===== config.mk =====
export PLATFORM = asap7
export DESIGN_NAME = prio_enc_rr
export DESIGN_NICKNAME = d
export VERILOG_FILES = /design/src/rtl/enc_pkg.sv /design/src/rtl/prio_enc_core.sv /design/src/rtl/prio_enc_rr.sv
export SDC_FILE = /design/constraint.sdc
export NUM_CORES = 1
export LEC_CHECK = 0
export BUFFER_PORTS_ARGS = -buffer_cell BUFx2_ASAP7_75t_R
export CAP_MARGIN = 20
export CORE_MARGIN = 3
export CORE_UTILIZATION = 35
export CORNER = TC
export CTS_CLUSTER_SIZE = 8
export DETAILED_ROUTE_END_ITERATION = 10
export PLACE_DENSITY_LB_ADDON = 0.25
export SLEW_MARGIN = 20
export SYNTH_ARGS = -nofsm -noshare
export SYNTH_HDL_FRONTEND = slang
export SYNTH_SLANG_ARGS = --single-unit

===== constraint.sdc =====
# times in ps, capacitances in fF
create_clock -name clk -period 395 [get_ports clk]
set_input_delay 39.5 -clock clk [delete_from_list [all_inputs] [get_ports clk]]
set_output_delay 39.5 -clock clk [all_outputs]
set_load 5 [all_outputs]

===== src/rtl/enc_pkg.sv =====
// Shared definitions for the registered priority encoder: mode encodings and
// the index-width helper used to size ports from N.
package enc_pkg;

  localparam logic MODE_FIXED = 1'b0;
  localparam logic MODE_RR    = 1'b1;

  // Ceiling log2, usable in constant expressions; clog2(2) = 1.
  function automatic int clog2(input int value);
    int r;
    r = 0;
    while ((1 << r) < value) begin
      r++;
    end
    return r;
  endfunction

endpackage


===== src/rtl/prio_enc_core.sv =====
// Combinational request scanner: masked pass from the start pointer first,
// unmasked pass as the wrap-around fallback.
module prio_enc_core
  import enc_pkg::*;
#(
  parameter int N     = 16,
  parameter int IDX_W = clog2(N)
) (
  input  logic [N-1:0]     req,
  input  logic [IDX_W-1:0] start,
  input  logic             mode,
  output logic [IDX_W-1:0] idx,
  output logic             found
);

  logic [N-1:0]     mask;
  logic [N-1:0]     masked;
  logic [IDX_W-1:0] hi_idx;
  logic [IDX_W-1:0] lo_idx;
  logic             hi_found;
  logic             lo_found;

  // Fixed mode opens the whole mask so the first pass is plain LSB-wins.
  generate
    for (genvar gi = 0; gi < N; gi++) begin : g_mask
      assign mask[gi] = (mode == MODE_FIXED) || (IDX_W'(gi) >= start);
    end
  endgenerate

  assign masked = req & mask;

  always_comb begin
    hi_idx   = '0;
    hi_found = 1'b0;
    lo_idx   = '0;
    lo_found = 1'b0;
    for (int k = N - 1; k >= 0; k--) begin
      if (masked[k]) begin
        hi_idx   = IDX_W'(k);
        hi_found = 1'b1;
      end
      if (req[k]) begin
        lo_idx   = IDX_W'(k);
        lo_found = 1'b1;
      end
    end
  end

  // The masked set is a subset of req, so the unmasked pass decides "found".
  assign found = lo_found;
  assign idx   = hi_found ? hi_idx : lo_idx;

endmodule


===== src/rtl/prio_enc_rr.sv =====
// Registered fixed/round-robin priority encoder with a valid/ready output stage.
// Optional PRIO_ENC_ONEHOT_EN adds a registered one-hot copy of the grant.
module prio_enc_rr
  import enc_pkg::*;
#(
  parameter int N        = 16,
  parameter int IDX_W    = clog2(N),
  parameter int RST_MODE = 0
) (
  input  logic             clk,
  input  logic             rst,
  input  logic [N-1:0]     req_i,
  input  logic             mode_i,
  output logic             out_valid,
  output logic [IDX_W-1:0] out_idx,
  input  logic             out_ready,
  output logic             any_o,
  output logic [IDX_W-1:0] ptr_o
`ifdef PRIO_ENC_ONEHOT_EN
  ,
  output logic [N-1:0]     out_onehot
`endif
);

  logic             out_valid_reg;
  logic [IDX_W-1:0] out_idx_reg;
  logic [IDX_W-1:0] ptr_reg;
  logic [IDX_W-1:0] win_idx;
  logic             win_found;
  logic             load;
  logic             handshake;
  logic             unused_rst_mode;

  // RST_MODE is informational only; the scan mode always follows mode_i.
  assign unused_rst_mode = (RST_MODE != 0);

  prio_enc_core #(
    .N     (N),
    .IDX_W (IDX_W)
  ) u_core (
    .req   (req_i),
    .start (ptr_reg),
    .mode  (mode_i),
    .idx   (win_idx),
    .found (win_found)
  );

  assign load      = !out_valid_reg || out_ready;
  assign handshake = out_valid_reg && out_ready;

  // The new winner uses the pre-update pointer when load and handshake coincide.
  always_ff @(posedge clk) begin
    if (rst) begin
      out_valid_reg <= 1'b0;
      out_idx_reg   <= '0;
      ptr_reg       <= '0;
    end else begin
      if (handshake) begin
        ptr_reg <= (out_idx_reg == IDX_W'(N - 1)) ? '0 : out_idx_reg + IDX_W'(1);
      end
      if (load) begin
        out_valid_reg <= win_found;
        out_idx_reg   <= win_found ? win_idx : '0;
      end
    end
  end

`ifdef PRIO_ENC_ONEHOT_EN
  logic [N-1:0] onehot_reg;

  always_ff @(posedge clk) begin
    if (rst) begin
      onehot_reg <= '0;
    end else if (load) begin
      onehot_reg <= win_found ? ({{(N - 1){1'b0}}, 1'b1} << win_idx) : '0;
    end
  end

  assign out_onehot = onehot_reg;
`endif

  assign out_valid = out_valid_reg;
  assign out_idx   = out_idx_reg;
  assign ptr_o     = ptr_reg;
  assign any_o     = |req_i;

endmodule

* Word-level counts from Yosys, hierarchy flattened
Index checks and enable logic that the tools add are counted.
Word-level totals: register bits after elaboration 9, logic and storage cells 108, input bits 20, output and inout port bits 10
Cells by class: bitwise gates (word level) 2, reductions and logical operators 19, muxes and demuxes 67, $lt $le $gt $ge 15, add/sub/neg operators 1, equality and inequality tests 1
Operators with widths (number):
- $mux W4 | 35
- $mux W1 | 32
- $ge A4 B4 Y1 const A | 7
- $and A16 B16 Y16 | 1
- $ge A3 B4 Y1 const A | 4
- $logic_or A1 B1 Y1 | 16
- $reduce_or A16 Y1 | 1
- $ge A1 B4 Y1 const A | 2
- $ge A2 B4 Y1 const A | 2
- $add A4 B1 Y4 const B | 1
- $eq A4 B4 Y1 const B | 1
- $logic_and A1 B1 Y1 | 1
- $logic_not A1 Y1 | 1
- $not A1 Y1 | 1

* Longest topological paths before layout
Gate-level depths: netlist (run 1).
depth after elaboration 21, mapped depth 9

* Modules after synthesis
Synthesis (run 1) repeated with hierarchy kept, for this count alone.
Unflattened totals: cell total of the unflattened synthesis 175, area, all modules 17.656 um^2
By module, submodules not included:
- prio_enc_core | sequential area each 0.000 um^2, cells an instance 120, times used 1, area an instance 11.154 um^2
- prio_enc_rr | sequential area each 2.624 um^2, cells an instance 55, times used 1, area an instance 6.503 um^2

* Worst setup path before layout (run 1)
Ideal clock, no wire load.
path kind register -> register, start register ptr_reg[3] (netlist: ptr_o[3]), end register out_idx_reg[0] (netlist: out_idx[0]), cell stages (with the launch flop) 8, slack 99.4 ps, library setup time 20.1 ps, buffers on the path 0, period minus slack after synthesis 295.6 ps, required time 374.9 ps, data arrival time 275.5 ps, cells stage by stage DFFHQNx1 -> INVx2 -> NAND2x1 -> OAI21x1 -> AND4x1 -> AND4x1 -> OA21x2 -> OA211x2
Between the ends: longest elaborated chain between the ends 20, elaborated cells on any way between the ends 63, classes of those cells order compare: 15; mux: 32; bitwise: 1; reduce/logical: 15
RTL lines:
- start: declaration | line prio_enc_rr.sv:27 | logic [IDX_W-1:0] ptr_reg;
- start signal: assignment | line prio_enc_rr.sv:59 | ptr_reg <= (out_idx_reg == IDX_W'(N - 1)) ? '0 : out_idx_reg + IDX_W'(1);
- $ge A4 B4 Y1 | line prio_enc_core.sv:26 | assign mask[gi] = (mode == MODE_FIXED) || (IDX_W'(gi) >= start);
- $logic_or A1 B1 Y1 | line prio_enc_core.sv:26
- $and A16 B16 Y16 * | line prio_enc_core.sv:30 | assign masked = req & mask;
- $mux W4 / $mux W1 (equally long branches) (15 in series) | line prio_enc_core.sv:38 | if (masked[k]) begin
- $mux W4 * | line prio_enc_core.sv:51 | assign idx = hi_found ? hi_idx : lo_idx;
- $mux W4 * | line prio_enc_rr.sv:63 | out_idx_reg <= win_found ? win_idx : '0;
- end signal: assignment | line prio_enc_rr.sv:63
- end: declaration | line prio_enc_rr.sv:26 | logic [IDX_W-1:0] out_idx_reg;
Every way passes the cells marked *; elsewhere a longest branch is shown, timed or not. A chain may end at the register's enable or synchronous reset.

* Worst setup path after layout (run 1)
start register ptr_reg[2] (netlist: ptr_o[2]), end register out_idx_reg[3] (netlist: out_idx[3])
Same word-level chain as after synthesis.

==> flow_summary.ini, run 1 <==
[cts]
cts_sinks = 9
path_clk_slew_ps = 19
cts_resized = 0
cts_max_level = 1
worstSkewPairLatency_ps = 39
cts_root_buf = BUFx2
cts_tree = done
cts_hold_buf = 0
numCtsBuffers = 3
clockBufferDepth = 2
post-cts-setup-buffer-count = 0

[die]
io_pins = 30
fp.dieW_um = 12.9
die_h_um = 12.9
start_util_pct = 37.4
fp-row-count = 24
dieArea_um2 = 166
core_um2 = 44.4

[grt]
grt_overflow = 0
grtUsageTotal_pct = 3.31
grt_pass1_wl_um = 707
grt_pass1_vias = 1418
grt_max_degree = 13

[power]
p_switching_mw = 0.0325
p_int_mw = 0.0566
power_switching_share_pct = 36.5
pwr-share-comb_pct = 41.8
p_per_area_mw_per_mm2 = 4510
leakagePower_nw = 15.9
ir_drop_v = 0.000999
seqPwrFrac_pct = 35.9
p_clk_share_pct = 22.3

[detailed_routing]
drc_errors = 0
via_per_inst = 6.83
wl_per_cell_um = 2.00
first_pass_iters = 4
ant_nets = 0
vias = 1557
drt_iter0_drc = 24
wirelength_um = 456

[synthesis]
yosysWarningCount = 1
seq_area_frac_synth_pct = 15.8
synth_area_um2 = 16.6
yosys.area.top_type = DFFHQNx1
synth.distinct_cells = 33
synth_seq_cells = 9
synth.most_common_cell = INVx1
ys.flop_type = DFFHQNx1
syn-instance-count = 154
synth_common_cells = INVx1, OA21x2, AO21x1, OA211x2, DFFHQNx1
synth_area_leaders = DFFHQNx1, OA21x2, OA211x2, AO21x1, INVx1
async_flop_share_pct = 0
synth_top_cell_area_share_pct = 15.8
synth_nets = 174
syn_avg_cell_area_um2 = 0.108

[worst_setup_path]
r2r_cells = 6
cp_max_fo = 12
r2r-start = ptr_o[2]
reg2reg_to = out_idx[3]
cp_cell_sequence = AO21x2 > OA211x2 > OR3x1 > OR2x2 > OA33x2 > NOR2x2
endpoint_kind = register
r2r_slack_ps = 81
critPathRequiredTime_ps = 423
start_kind = register
crit_path_end = out_idx[3]
cp.arrival_ps = 342
slowest_stage = DFFHQNx1
critPathMaxStageDelay_ps = 92
path_class = reg2reg
cp-startpoint = ptr_o[2]

[timing]
setup_ws_ps = 80.7
maxSlewViolCount = 0
hold_ws_ps = 17.9
slew_headroom_pct = 67.9
worst-slew-pin-transition_ps = 103
finClkSkew_ps = 2.08
setup-tns-final_ps = 0
rsz0062_at_grt = no
hold_viol = 0
final.min_clock_period_ps = 314
finalCritPeriodShare_pct = 79.6
fmax_ghz = 3.18
setup_viol = 0

[place]
hpwlAfterDp_um = 393
dp_cells = 224
gp_congestion = 0.513
portBuffers = 29
place_ws_ps = 79.0

[finish]
fillers = 251
antenna_cells = 0
fin_nets = 201
syn_to_final_growth_pct = 19.0
fin_cells = 228
drive_gt1_share_pct = 46.1

[outcome]
status = finished clean

[hold_path]
min_path_type = in2reg

[run]
max_cap_violations = 0
-- metal layers --
layer  vias up  track usage, %  wire, um
M7           -               0         0
M6           0               0         0
M4          26            1.41        50
M1         610               -         -
M3         111            6.27       211
M2         810            6.97       165
M5           0            1.43        29
-- cells by family (layout without fill, tap and decap cells) --
kind of cell | Yosys count | after routing | share of synthesized area, %
AOI/OAI and AO/OA | 65 | 65 | 45.5
xor gates and xnor gates | 2 | 2 | 1.93
buffers and inverters | 32 | 58 | 11.0
DFF | 9 | 9 | 15.8
and+or+nand+nor | 46 | 46 | 25.8
-- power groups by stage --
stage / Clock [mW] / Combinational, mW / Sequential, mW
finish: 0.0199 / 0.0372 / 0.0320
global route: 0.0210 / 0.0391 / 0.0322
CTS: 0.0200 / 0.0374 / 0.0320
detailed placement: 0 / 0.0373 / 0.0329
global placement: 0 / 0.0370 / 0.0329
floorplan: 0 / 0.0298 / 0.0311
-- layout by cell type (no fill, tap or decap) --
cell and n:
DFFHQNx1 9, BUFx2 33, INVx2 2, AOI21x1 4, AO22x1 1, INVx1 22, XOR2x2 1, OA21x2 15
AND4x1 3, OA211x2 12, AO32x1 2, OAI21x1 6, NOR2x2 1, INVx5 1, AO221x2 1, XNOR2x2 1
AND2x2 4, NOR2x1 7, OR4x1 6, AND3x1 4, OA31x2 1, AO221x1 2, NOR3x1 1, AO21x1 14
AO21x2 1, NAND2x1 7, AOI211x1 2, AO31x2 2, OR3x1 7, OR2x2 6, OA33x2 2
-- worst max-delay path, delay by kind of cell, from the launching register on --
family           cells  cell delay, ps
AO/OA/AOI/OAI        3             138
AND/OR/NAND/NOR      3              73
flip-flops           1              92
-- how the worst min path moves through the flow --
| stage | endpoint | slack, ps | from | cells after the start |
|---|---|---|---|---|
| 5_1_grt | out_idx[3] | 16 | rst | 2 |
| 3_5_place_dp | out_idx[3] | 63 | rst | 2 |
| 4_1_cts | out_idx[3] | 18 | rst | 2 |
| 3_3_place_gp | out_idx[3] | 62 | rst | 2 |
| 2_1_floorplan | out_idx[1] | 35 | rst | 1 |
| 6_report | out_idx[3] | 18 | rst | 2 |
-- metrics by stage --
stage / utilization, % / area [um^2] / power (mW)
6_report: 44.5 / 19.8 / 0.0892
5_1_grt: 44.5 / 19.8 / 0.0923
4_1_cts: 44.5 / 19.8 / 0.0894
3_5_place_dp: 43.9 / 19.5 / 0.0702
3_3_place_gp: 43.9 / 19.5 / 0.0699
2_1_floorplan: - / 16.6 / 0.0610
-- layout make-up --
type	instances	area, um^2	share of cell area (%)
inverters	25	1.18	5.97
clock buffers	4	0.292	1.47
repair buffers	29	2.11	10.7
well taps	48	1.40	7.07
multi-input cells	113	12.2	61.5
flip-flops and latches	9	2.62	13.3
Power figures use the tool's default switching activity.
==> inputs of run 2 (changes only) <==
==> constraint.sdc (replaced) <==
# times in ps, capacitances in fF
create_clock -name clk -period 320 [get_ports clk]
set_input_delay 32 -clock clk [delete_from_list [all_inputs] [get_ports clk]]
set_output_delay 32 -clock clk [all_outputs]
set_load 5 [all_outputs]
==> run 2 against run 1 <==
Core utilization rose by 0.98 points. First-iteration DRC count rose by 110%. Global-route usage barely moved. Count of clock-buffer cells in the layout did not move. Combinational power rose by 28%. Critical endpoint is now out_idx[0]. Largest power group unchanged.
==> flow_summary.ini, run 2 (synthesis gave the netlist of run 1 again) <==
[place]
hpwlAfterDp_um = 396
dpl_cell_area_um2 = 19.9
place_ws_ps = 21.4
gp_congestion = 0.515
portBuffers = 29
dp_cells = 229

[grt]
use_m4_pct = 1.39
grt_overflow = 0
grt_pass1_vias = 1457
top_usage_layer = M2
use_m2_pct = 6.91
grt_pass1_wl_um = 706
grtUsageTotal_pct = 3.30
m3_usage_pct = 6.07
grt_max_degree = 11

[power]
leakagePower_nw = 16.8
power_mw = 0.111
ir_drop_v = 0.000981
p_per_area_mw_per_mm2 = 5500

[worst_setup_path]
endpoint_kind = register
start_kind = register
r2r_cells = 7
critPathMaxStageDelay_ps = 72
cp_max_fo = 7
path_class = reg2reg
crit_top_cell = AND4x1
cp.arrival_ps = 324
cp_cell_sequence = INVx2 > NAND2x1 > OAI21x1 > AND4x1 > AND4x1 > OA21x2 > OA211x2
critPathRequiredTime_ps = 348
slowest_stage = DFFHQNx1

[detailed_routing]
via_per_inst = 6.76
wl_per_cell_um = 1.96
drc_errors = 0
drt_iter0_drc = 50
first_pass_iters = 4
wirelength_um = 457
vias = 1575
ant_nets = 0

[cts]
worstSkewPairLatency_ps = 39
path_clk_slew_ps = 19
cts_tree = done
clockBufferDepth = 2
post-cts-setup-buffer-count = 0
cts_sinks = 9
cts_hold_buf = 0
cts_max_level = 1
cts_resized = 0
numCtsBuffers = 3
cts_root_buf = BUFx2

[timing]
hold_ws_ps = 10.2
hold_viol = 0
worst-slew-pin-transition_ps = 78.8
slew_headroom_pct = 75.4
maxSlewViolCount = 0
setup_ws_ps = 24.1
finalCritPeriodShare_pct = 92.5
fmax_ghz = 3.38
setup_viol = 0
finClkSkew_ps = 2.50
setup-tns-final_ps = 0
rsz0062_at_grt = no
final.min_clock_period_ps = 296

[die]
core_um2 = 44.4
dieArea_um2 = 166
die_h_um = 12.9
io_pins = 30
fp.dieW_um = 12.9
start_util_pct = 37.4
fp-row-count = 24

[hold_path]
hold_depth = 2
min_path_type = in2reg

[run]
max_cap_violations = 0

[finish]
fillers = 251
drive_gt1_share_pct = 47.6
antenna_cells = 0
post-route-util_pct = 45.5
fin_cells = 233
final_common_cell = BUFx2
final_cell_mix = BUFx2, INVx1, OA21x2
fin_nets = 206
fin_area_um2 = 20.2
syn_to_final_growth_pct = 21.7

[outcome]
status = finished clean
==> run 2: final timing paths <==
| check | from | to | slack (ps) |
|---|---|---|---|
| min reg2reg | out_idx[3] | out_idx[3] | 74 |
| max | ptr_o[3] | out_idx[0] | 24 |
| max reg2reg | ptr_o[3] | out_idx[0] | 24 |
| min | rst | out_idx[3] | 10 |
==> run 2: power breakdown <==
group,switching (mW),internal (mW)
combinational,0.0248,0.0228
sequential,0.00349,0.0355
clock,0.0121,0.0126
==> run 2: cell type report <==
cell class,count,area (um^2),area share (%)
clock buffers,4,0.292,1.44
well taps,48,1.40,6.92
repair buffers,34,2.55,12.6
inverters,25,1.18,5.84
multi-input cells,113,12.2,60.2
flip-flops and latches,9,2.62,13.0
==> run 2: metal layers <==
metal,up-vias,wire [um]
M1,620,-
M2,818,164
M3,111,206
M4,24,52
M5,2,33
M6,0,0
M7,-,0
==> run 2: worst max-delay path, delay by kind of cell (launching register included) <==
family,cells,cell delay (ps)
buffers and inverters,1,30
DFF,1,72
AOI/OAI and AO/OA,3,79
and+or+nand+nor,3,103
==> inputs of run 3 (changes only) <==
--- a/config.mk
+++ b/config.mk
@@ -5,7 +5,7 @@
 export SDC_FILE = /design/constraint.sdc
 export NUM_CORES = 1
 export LEC_CHECK = 0
-export BUFFER_PORTS_ARGS = -buffer_cell BUFx2_ASAP7_75t_R
+export BUFFER_PORTS_ARGS = -buffer_cell BUFx3_ASAP7_75t_R
 export CAP_MARGIN = 20
 export CORE_MARGIN = 3
 export CORE_UTILIZATION = 35
==> run 3 against run 2 <==
Combinational power rose by 4.6%. Die area unchanged. Core utilization is 0.75 points higher. Sequential share of layout area is 0.21 points lower. Sequential cell count did not move. Clock power about the same. Register-to-register slack about the same. Hold slack lost 4.5 ps. Largest cell class unchanged. Largest power group unchanged.
==> flow_summary.ini, run 3 (synthesis gave the netlist of run 1 again) <==
[timing]
hold_viol = 0
finClkSkew_ps = 2.00
fmax_ghz = 3.37
slew_headroom_pct = 76.1
setup_viol = 0
final.min_clock_period_ps = 297
setup-tns-final_ps = 0
maxSlewViolCount = 0
worst-slew-pin-transition_ps = 76.3
rsz0062_at_grt = no
finalCritPeriodShare_pct = 92.8

[power]
ir_drop_v = 0.000966
pwr-share-comb_pct = 43.8
power_mw = 0.114
seqPwrFrac_pct = 34.3
leakagePower_nw = 17.8
power_switching_share_pct = 35.8
p_int_mw = 0.0729
p_switching_mw = 0.0406
p_clk_share_pct = 21.9
p_per_area_mw_per_mm2 = 5520

[cts]
cts_sinks = 9
cts_hold_buf = 0
post-cts-setup-buffer-count = 0
cts_resized = 0
clockBufferDepth = 2
path_clk_slew_ps = 19
numCtsBuffers = 3
worstSkewPairLatency_ps = 39
cts_root_buf = BUFx2
cts_max_level = 1
cts_tree = done

[place]
hpwlAfterDp_um = 396
gp_congestion = 0.511
portBuffers = 29
dp_cells = 228

[die]
dieArea_um2 = 166
start_util_pct = 37.4
fp.dieW_um = 12.9
core_um2 = 44.4
fp-row-count = 24
die_h_um = 12.9
io_pins = 30

[detailed_routing]
m2_length_um = 169
wl_m3_um = 203
vias = 1538
ant_nets = 0
wl_per_cell_um = 1.97
wl_m4_um = 50
wirelength_um = 458
drc_errors = 0
drt_iter0_drc = 48
first_pass_iters = 4
via_per_inst = 6.63

[worst_setup_path]
reg2reg_to = out_idx[0]
cp_max_fo = 7
path_class = reg2reg
cp.arrival_ps = 325
start_kind = register
endpoint_kind = register
critPathRequiredTime_ps = 348
cp_cell_sequence = INVx2 > NAND2x1 > OAI21x1 > AND4x1 > AND4x1 > OA21x2 > OA211x2
r2r_slack_ps = 23
r2r_cells = 7
crit_top_cell = AND4x1
critPathMaxStageDelay_ps = 74
critPathBufInv = 1
crit_family = simple AND/OR/NAND/NOR gates
r2r-start = ptr_o[3]
slowest_stage = DFFHQNx1

[finish]
final_cell_mix = BUFx3, INVx1, OA21x2
drive_gt1_share_pct = 47.3
fin_nets = 205
fillers = 242
syn_to_final_growth_pct = 23.7
fin_cells = 232
regArea_um2 = 2.62
multi_input_area_um2 = 12.2
antenna_cells = 0
final_common_cell = BUFx3

[hold_path]
hold_depth = 2
hold_path_end = out_idx[3]
min_path_type = in2reg
hp-start = rst

[outcome]
status = finished clean

[grt]
grtUsageTotal_pct = 3.34
grt_pass1_vias = 1441
grt_pass1_wl_um = 706
grt_max_degree = 10
grt_overflow = 0

[run]
max_cap_violations = 0
==> run 3: cell types whose count changed in the layout (fill, tap and decap cells not counted) <==
cell and delta:
BUFx2 -29, BUFx3 +28
==> run 3: how the worst max path moves through the flow <==
stage	endpoint	startpoint	slack [ps]	cells after the start
after global placement	out_idx[0]	ptr_o[3]	26	7
final	out_idx[0]	ptr_o[3]	23	7
after floorplan	out_idx[0]	ptr_o[3]	24	7
after global routing	out_idx[0]	ptr_o[3]	13	7
after CTS	out_idx[0]	ptr_o[2]	23	8
after detailed placement	out_idx[0]	ptr_o[3]	21	7
==> run 3: cell type report <==
class / instances / area share, %
tap: 48 / 6.81
sequential: 9 / 12.8
clock buffer: 4 / 1.42
inverter: 25 / 5.74
timing repair buffer: 33 / 14.0
multi-input combinational: 113 / 59.2
==> run 3: power by group through the flow <==
| stage | clock network, mW | logic [mW] | registers (mW) |
|---|---|---|---|
| floorplan | 0 | 0.0368 | 0.0384 |
| global route | 0.0270 | 0.0520 | 0.0392 |
| detailed placement | 0 | 0.0498 | 0.0401 |
| CTS | 0.0255 | 0.0499 | 0.0389 |
| global placement | 0 | 0.0497 | 0.0401 |
| finish | 0.0248 | 0.0498 | 0.0390 |
==> run 3: metrics by stage <==
| stage | worst slack, ps | area, um^2 | hold WS (ps) | utilization [%] |
|---|---|---|---|---|
| final | 23.0 | 20.6 | 5.67 | 46.3 |
| after global routing | 12.8 | 20.6 | 2.88 | 46.3 |
| after CTS | 22.7 | 20.6 | 4.70 | 46.3 |
| after detailed placement | 20.9 | 20.3 | 50.6 | 45.6 |
| after global placement | 26.1 | 20.3 | 49.5 | 45.6 |
| after floorplan | 24.4 | 16.6 | 27.7 | - |
==> run 3: per-layer routing <==
metal | vias to the layer above | global-route usage, % | part of all wire, %
M1 | 618 | - | -
M2 | 802 | 7.05 | 37
M6 | 0 | 0 | 0
M4 | 23 | 1.46 | 11
M7 | - | 0 | 0
M3 | 95 | 5.80 | 44
M5 | 0 | 2.07 | 7.6
